[src/rtl/rx_tdm_slot_ctrl.sv]
// rx_tdm_slot_ctrl: turns the TDM slot owner into a one-cycle grant gated by enable, request and credit.
// Define RX_TDM_SLOT_STAT_EN to build the saturating slot-class statistics counters and statClr.
module rx_tdm_slot_ctrl #(
    parameter int WIDTH      = 5,
    parameter int NCHAN      = 24,
    parameter int CREDIT_W   = 4,
    parameter int CREDIT_MAX = 8
) (
    input  logic                      clockCore,
    input  logic                      resetCore,
    input  logic [WIDTH-1:0]          chanSel,
    input  logic [NCHAN-1:0]          chanEn,
    input  logic [NCHAN-1:0]          chanReq,
    input  logic [NCHAN-1:0]          creditRet,
    input  logic                      dnReady,
`ifdef RX_TDM_SLOT_STAT_EN
    input  logic                      statClr,
    output logic [15:0]               statGnt,
    output logic [15:0]               statIdle,
    output logic [15:0]               statNoCred,
    output logic [15:0]               statMiss,
`endif
    output logic                      gntValid,
    output logic [WIDTH-1:0]          gntChan,
    output logic [NCHAN-1:0]          chanGnt,
    output logic [NCHAN-1:0]          creditErr,
    output logic [NCHAN*CREDIT_W-1:0] creditCnt
);

    localparam logic [CREDIT_W-1:0] CMAX = CREDIT_W'(CREDIT_MAX);

    // Returns {overflow, next count}; a grant and a return on the same cycle cancel.
    function automatic logic [CREDIT_W:0] credit_next(input logic [CREDIT_W-1:0] cnt,
                                                      input logic gnt, input logic ret);
        logic [CREDIT_W:0] r;
        r = {1'b0, cnt};
        if (gnt && !ret)
            r = {1'b0, cnt - CREDIT_W'(1)};
        else if (ret && !gnt)
            r = (cnt == CMAX) ? {1'b1, cnt} : {1'b0, cnt + CREDIT_W'(1)};
        return r;
    endfunction

    logic [CREDIT_W-1:0] credit   [NCHAN];
    logic [CREDIT_W-1:0] cred_nxt [NCHAN];
    logic [NCHAN-1:0]    err_nxt;
    logic [NCHAN-1:0]    gnt_vec_p0;
    logic                run_p0;
    logic                elig_p0;
    logic                has_cred_p0;
    logic                grant_p0;

    // Stage p0: classify the current slot from chanSel and pre-update credit
    always_comb begin
        elig_p0     = 1'b0;
        has_cred_p0 = 1'b0;
        for (int i = 0; i < NCHAN; i++) begin
            if (int'(chanSel) == i) begin
                elig_p0     = chanEn[i] & chanReq[i];
                has_cred_p0 = (credit[i] != '0);
            end
        end
        grant_p0 = run_p0 & elig_p0 & has_cred_p0 & dnReady;
        gnt_vec_p0 = '0;
        for (int i = 0; i < NCHAN; i++)
            gnt_vec_p0[i] = grant_p0 && (int'(chanSel) == i);
    end

    always_comb begin
        for (int i = 0; i < NCHAN; i++)
            {err_nxt[i], cred_nxt[i]} = credit_next(credit[i], gnt_vec_p0[i], creditRet[i]);
    end

    // Stage p1: registered grant outputs and credit state
    always_ff @(posedge clockCore or posedge resetCore) begin
        if (resetCore) begin
            run_p0    <= 1'b0;
            gntValid  <= 1'b0;
            gntChan   <= '1;
            chanGnt   <= '0;
            creditErr <= '0;
            for (int i = 0; i < NCHAN; i++)
                credit[i] <= CMAX;
        end else begin
            run_p0    <= 1'b1;
            gntValid  <= grant_p0;
            if (grant_p0)
                gntChan <= chanSel;
            chanGnt   <= gnt_vec_p0;
            creditErr <= creditErr | err_nxt;
            for (int i = 0; i < NCHAN; i++)
                credit[i] <= cred_nxt[i];
        end
    end

    for (genvar g = 0; g < NCHAN; g++) begin : g_flat
        assign creditCnt[g*CREDIT_W +: CREDIT_W] = credit[g];
    end

`ifdef RX_TDM_SLOT_STAT_EN
    function automatic logic [15:0] sat_inc(input logic [15:0] c, input logic hit);
        return (hit && c != 16'hFFFF) ? c + 16'd1 : c;
    endfunction

    logic idle_p0;
    logic nocred_p0;
    logic miss_p0;
    assign idle_p0   = run_p0 & ~elig_p0;
    assign nocred_p0 = run_p0 & elig_p0 & ~has_cred_p0;
    assign miss_p0   = run_p0 & elig_p0 & has_cred_p0 & ~dnReady;

    always_ff @(posedge clockCore or posedge resetCore) begin
        if (resetCore || statClr) begin
            statGnt    <= '0;
            statIdle   <= '0;
            statNoCred <= '0;
            statMiss   <= '0;
        end else begin
            statGnt    <= sat_inc(statGnt, grant_p0);
            statIdle   <= sat_inc(statIdle, idle_p0);
            statNoCred <= sat_inc(statNoCred, nocred_p0);
            statMiss   <= sat_inc(statMiss, miss_p0);
        end
    end
`endif

endmodule

[config.mk]
export PLATFORM = asap7
export DESIGN_NAME = rx_tdm_slot_ctrl
export DESIGN_NICKNAME = d
export VERILOG_FILES = /design/src/rtl/rx_tdm_slot_ctrl.sv
export SDC_FILE = /design/constraint.sdc
export NUM_CORES = 1
export LEC_CHECK = 0
export BUFFER_PORTS_ARGS = -buffer_cell BUFx2_ASAP7_75t_R
export CAP_MARGIN = 20
export CORE_MARGIN = 1
export CORE_UTILIZATION = 57
export CORNER = TC
export CTS_CLUSTER_DIAMETER = 25
export DETAILED_ROUTE_END_ITERATION = 7
export GPL_TIMING_DRIVEN = 0
export PLACE_DENSITY = 0.84
export SYNTH_ARGS = -nofsm -noshare
export SYNTH_HDL_FRONTEND = slang
export SYNTH_SLANG_ARGS = --single-unit
[constraint.sdc]
# times in ps, capacitances in fF
create_clock -name clockCore -period 1710 [get_ports clockCore]
set_input_delay 427.5 -clock clockCore [delete_from_list [all_inputs] [get_ports clockCore]]
set_output_delay 427.5 -clock clockCore [all_outputs]
set_load 1 [all_outputs]
# Word level (Yosys, flattened, before mapping)
# Index checks and enable logic that the tools add are counted.
[totals]
input_bits = 80
ff_bits = 151
output_inout_bits = 150
wordCells = 489
[op_classes]
bitwise_logic = 28
eq_ne = 71
muxes = 120
n_reduce_logical = 193
add_sub_neg = 48
[ops]
columns = ["operator", "count"]
rows = [
  ["5-bit two-way mux", 72],
  ["4-bit by 1-bit adder with 4-bit output, second input constant", 24],
  ["4-bit == test, second input constant", 24],
  ["4-bit nonzero test", 24],
  ["4-bit by 1-bit subtractor with 4-bit output, second input constant", 24],
  ["5-bit == test, second input constant", 16],
  ["1-bit logical AND", 72],
  ["1-bit logical NOT", 48],
  ["1-bit two-way mux", 48],
  ["2-bit inequality test, second input constant", 24],
  ["2-bit AND reduction", 24],
  ["2-bit nonzero test", 24],
  ["1-bit bitwise AND", 27],
  ["24-bit bitwise OR", 1],
  ["5-bit by 4-bit == test with 1-bit output, second input constant", 4],
  ["5-bit by 3-bit == test with 1-bit output, second input constant", 2],
  ["5-bit by 2-bit == test with 1-bit output, second input constant", 1],
  ["5-bit logical NOT", 1],
]

# Longest topological paths before layout
[depth]
word_depth = 34
ltp_mapped = 13

# Worst setup path before layout
# No wires, ideal clock.
[synth_path]
path_kind = "input to register"
start = "input port chanSel[4]"
end = "register credit, in the netlist creditCnt[2]"
setup_time_ps = 8.6
slack_ps = 905.3
t_arrival_ps = 796.1
path_stages = 12
path_cell_list = "BUFx6f OR2x2 OR4x1 OA22x2 AND5x1 AO32x1 AO211x2 INVx3 BUFx6f AND4x2 AO22x1 XNOR2x2"
[synth_between]
elab_chain_len = 33
elab_cells_between_ends = 83
[synth_rtl]
columns = ["item", "line_no", "text"]
rows = [
  ["start: declaration", "11", "input logic [WIDTH-1:0] chanSel,"],
  ["5-bit logical NOT", "58, 66", ""],
  ["1-bit two-way mux (24 in series)", "58", "if (int'(chanSel) == i) begin"],
  ["1-bit bitwise AND (3 in series)", "63", "grant_p0 = run_p0 & elig_p0 & has_cred_p0 & dnReady;"],
  ["1-bit logical AND (*)", "66", "gnt_vec_p0[i] = grant_p0 && (int'(chanSel) == i);"],
  ["1-bit logical NOT", "39", "else if (ret && !gnt)"],
  ["1-bit logical AND", "39", ""],
  ["2-bit nonzero test (no source line)", "-", ""],
  ["2-bit AND reduction (no source line)", "-", ""],
  ["end signal: indexed assignment", "92", "credit[i] <= cred_nxt[i];"],
  ["end: declaration", "44", "logic [CREDIT_W-1:0] credit [NCHAN];"],
]
# Every way passes the cells marked *; elsewhere a longest branch is shown, timed or not.
# A chain may end at the register's enable or synchronous reset.

# Worst setup path in the final report
[layout_path]
start = "input port chanSel[2]"
end = "register credit, in the netlist creditCnt[39]"
[layout_between]
elab_chain_len = 33
elab_cells_between_ends = 83
[layout_rtl]
columns = ["item", "line_no"]
rows = [
  ["5-bit logical NOT", "58"],
  ["1-bit two-way mux (24 in series)", "58"],
  ["1-bit bitwise AND (3 in series)", "63"],
  ["1-bit logical AND (*)", "66"],
  ["1-bit logical NOT", "39"],
  ["1-bit logical AND", "39"],
  ["2-bit nonzero test (no source line)", "-"],
  ["2-bit AND reduction (no source line)", "-"],
]
# Marks and branches as above.

==> impl_metrics.ini <==
[floorplanning]
die-area_sq_um = 293
die_h_um = 17.1
initial_core_util_pct = 58.2
die-width_um = 17.1
fp-row-count = 55
core_sq_um = 224
pin_count = 230

[setup_path]
worst_ep_arrival_time_ps = 858
worstReg2RegStart = creditCnt[8]
reg2reg_slack_ps = 1222
reg2reg_depth = 11
crit_required_ps = 1770
cp-end-kind = flop
worstSetupPathType = input pin to flop
cp_max_fo = 10
startpoint_type = input pin
rr_endpoint = creditCnt[71]

[global_routing]
grt_first_pass_wirelength_um = 4680
grt_use_total_pct = 12.4
grt_overflow = 0
grt_pass1_vias = 9240
grt_max_degree = 56

[clock_tree]
numCtsBuffers = 17
cts_buffer_depth = 2
cts_tree = done
clock-root-buffer = BUFx4
htreeDepth = 4
clkSinkCount = 151
cts_resized = 0
hold_buffers = 0
cts_setup_buffers = 0
clk_latency_ps = 85
clkTransAtPathRegs_ps = 15

[timing]
setup_ws_ps = 912
min_period_ps = 798
worst_slew_pin_slew_ps = 88.8
fin_skew_ps = 6.57
setup_viol = 0
finalHoldViolCount = 0
drv_slew = 0
timing.fmax_ghz = 1.25
max_slew_margin_pct = 72.3
fin_setup_tns_ps = 0
rsz0062_at_grt = no
period_share_pct = 46.7

[final_layout]
layout.cells.non_filler = 1461
antennaDiodeCount = 0
multi_input_area_sq_um = 61.7
nNetsFinal = 1421
syn_to_final_growth_pct = 25.2
drive_above_1_share_pct = 37.3
n_fill_cell = 1242
seqCellArea_sq_um = 57.2
post-route-util_pct = 72.9

[placement]
port_buffers = 225
dp_slack_ps = 834
dp_cells = 1432
gp_congestion = 0.570
place_hpwl_um = 2440

[route]
num_vias = 10200
drc_errors = 0
drtIter0Drc = 195
wire_per_inst_um = 2.08
via_per_inst = 6.95
dr.pass1.iters = 4
wirelength_um = 3040
ant_nets = 0

[pwr]
powerDensity_nw_per_um2 = 3390
leakage_nw = 115
ir_drop_v = 0.00133

[synthesis]
ys_types = 40
synthArstFlopShare_pct = 100
synth_area_sq_um = 130
ys_ff_latch = 151
netlist_instances = 943
synth_top_area_share_pct = 43.9
ys_seq_area_share_pct = 43.9
postSynthAreaPerCell_sq_um = 0.138
yosysTopAreaCell = DFFASRHQNx1
synth-main-ff-cell = DFFASRHQNx1
yosysWarnings = 1
synthTopCellsByArea = DFFASRHQNx1 44%, XNOR2x2 11%, INVx1 6.9%, AND2x2 5.2%, AO21x1 4.6%

[worst_hold_path]
hold_class = flop to flop
whs_endpoint = creditErr[4]
worstHoldPathCells = 1
min_from = creditErr[4]

[run]
maxCapViolations = 0

[run_status]
status = finished, final reports clean
[layout by cell type (no fill, tap or decap), drive strengths merged, types with 5 or more instances in the layout]
| master | Yosys | layout |
|---|---|---|
| OA21 | 28 | 28 |
| NOR3 | 7 | 7 |
| AND2 | 78 | 78 |
| DFFASRHQN | 151 | 151 |
| AND4 | 26 | 26 |
| XNOR2 | 93 | 93 |
| INV | 208 | 214 |
| NOR2 | 46 | 46 |
| AOI21 | 7 | 7 |
| OR2 | 7 | 7 |
| NAND2 | 29 | 29 |
| BUF | 24 | 274 |
| OR5 | 5 | 5 |
| OAI21 | 8 | 8 |
| TIEHI | 1 | 152 |
| AO32 | 24 | 24 |
| AO22 | 28 | 28 |
| AO21 | 68 | 68 |
| OR4 | 12 | 12 |
| OR3 | 18 | 18 |
| AND3 | 41 | 41 |
| AND5 | 12 | 12 |
[worst max-delay path, stage by stage]
cell	delay, ps
BUFx2	17
BUFx3	27
NAND2x1	20
OR4x1	60
OR3x1	42
AND5x1	29
AO32x1	41
AO211x2	42
INVx3	17
BUFx2	38
AOI21x1	24
AO32x1	37
XNOR2x2	29
[registers in the layout, summed over array words and instances (netlist names)]
| register | cells |
|---|---|
| gntChan | 5 |
| creditCnt | 96 |
| gntValid | 1 |
| creditErr | 24 |
| chanGnt | 24 |
| run_p0 | 1 |
[power breakdown]
group / switching [mW] / internal (mW)
Sequential: 0.0514 / 0.165
Combinational: 0.0989 / 0.141
Clock: 0.0420 / 0.0553
[synth_stat cells (all sizes together), types with 5 or more instances]
library cell,number
OR3,18
AND2,78
NOR2,46
OR2,7
NOR3,7
AND4,26
BUF,24
OR5,5
INV,208
AND3,41
NAND2,29
OA21,28
AND5,12
AO32,24
DFFASRHQN,151
AOI21,7
OAI21,8
OR4,12
AO21,68
AO22,28
XNOR2,93
[through the flow]
stage          hold slack [ps]  total power, mW  cell area [sq um]
2_1_floorplan             53.5            0.384                137
3_3_place_gp              55.1            0.454                156
3_5_place_dp              55.9            0.458                158
4_1_cts                   55.6            0.554                163
5_1_grt                   57.7            0.572                163
6_report                  55.7            0.553                163
[worst max-delay path by stage]
stage                    start            end  slack, ps  cells after the start
finish              chanSel[2]  creditCnt[39]        912                     13
global route        chanSel[2]  creditCnt[39]        905                     13
CTS                 chanSel[2]  creditCnt[39]        915                     13
detailed placement  chanSel[2]  creditCnt[39]        834                     13
global placement     resetCore  creditCnt[15]        477                      2
floorplan            resetCore  creditCnt[11]        660                      1
[layer usage]
layer  wire length [um]  global-route usage (%)
M2                 1010                    27.7
M3                 1500                    25.1
M4                  383                    3.91
M5                  148                    4.16
M6                    0                       0
M7                    0                       0
[kinds of logic (layout without fill, tap and decap cells)]
family | count (synthesis) | count (layout) | share of synthesized area (%)
AO/OA/AOI/OAI | 184 | 184 | 15.7
AND/OR/NAND/NOR | 282 | 282 | 20.2
other | 1 | 152 | 0.0336
flip-flops | 151 | 151 | 43.9
XOR/XNOR | 93 | 93 | 11.5
buffers and inverters | 232 | 489 | 8.63
[final cells by class]
type / count / share of cell area [%]
inverter: 208 / 5.64
multi-input combinational: 559 / 37.8
buffer: 24 / 1.28
timing repair buffer: 228 / 10.9
clock buffer: 22 / 2.69
tie: 152 / 4.08
clock inverter: 7 / 0.554
sequential: 151 / 35.1
tap: 110 / 1.97
Power figures use the tool's default switching activity.
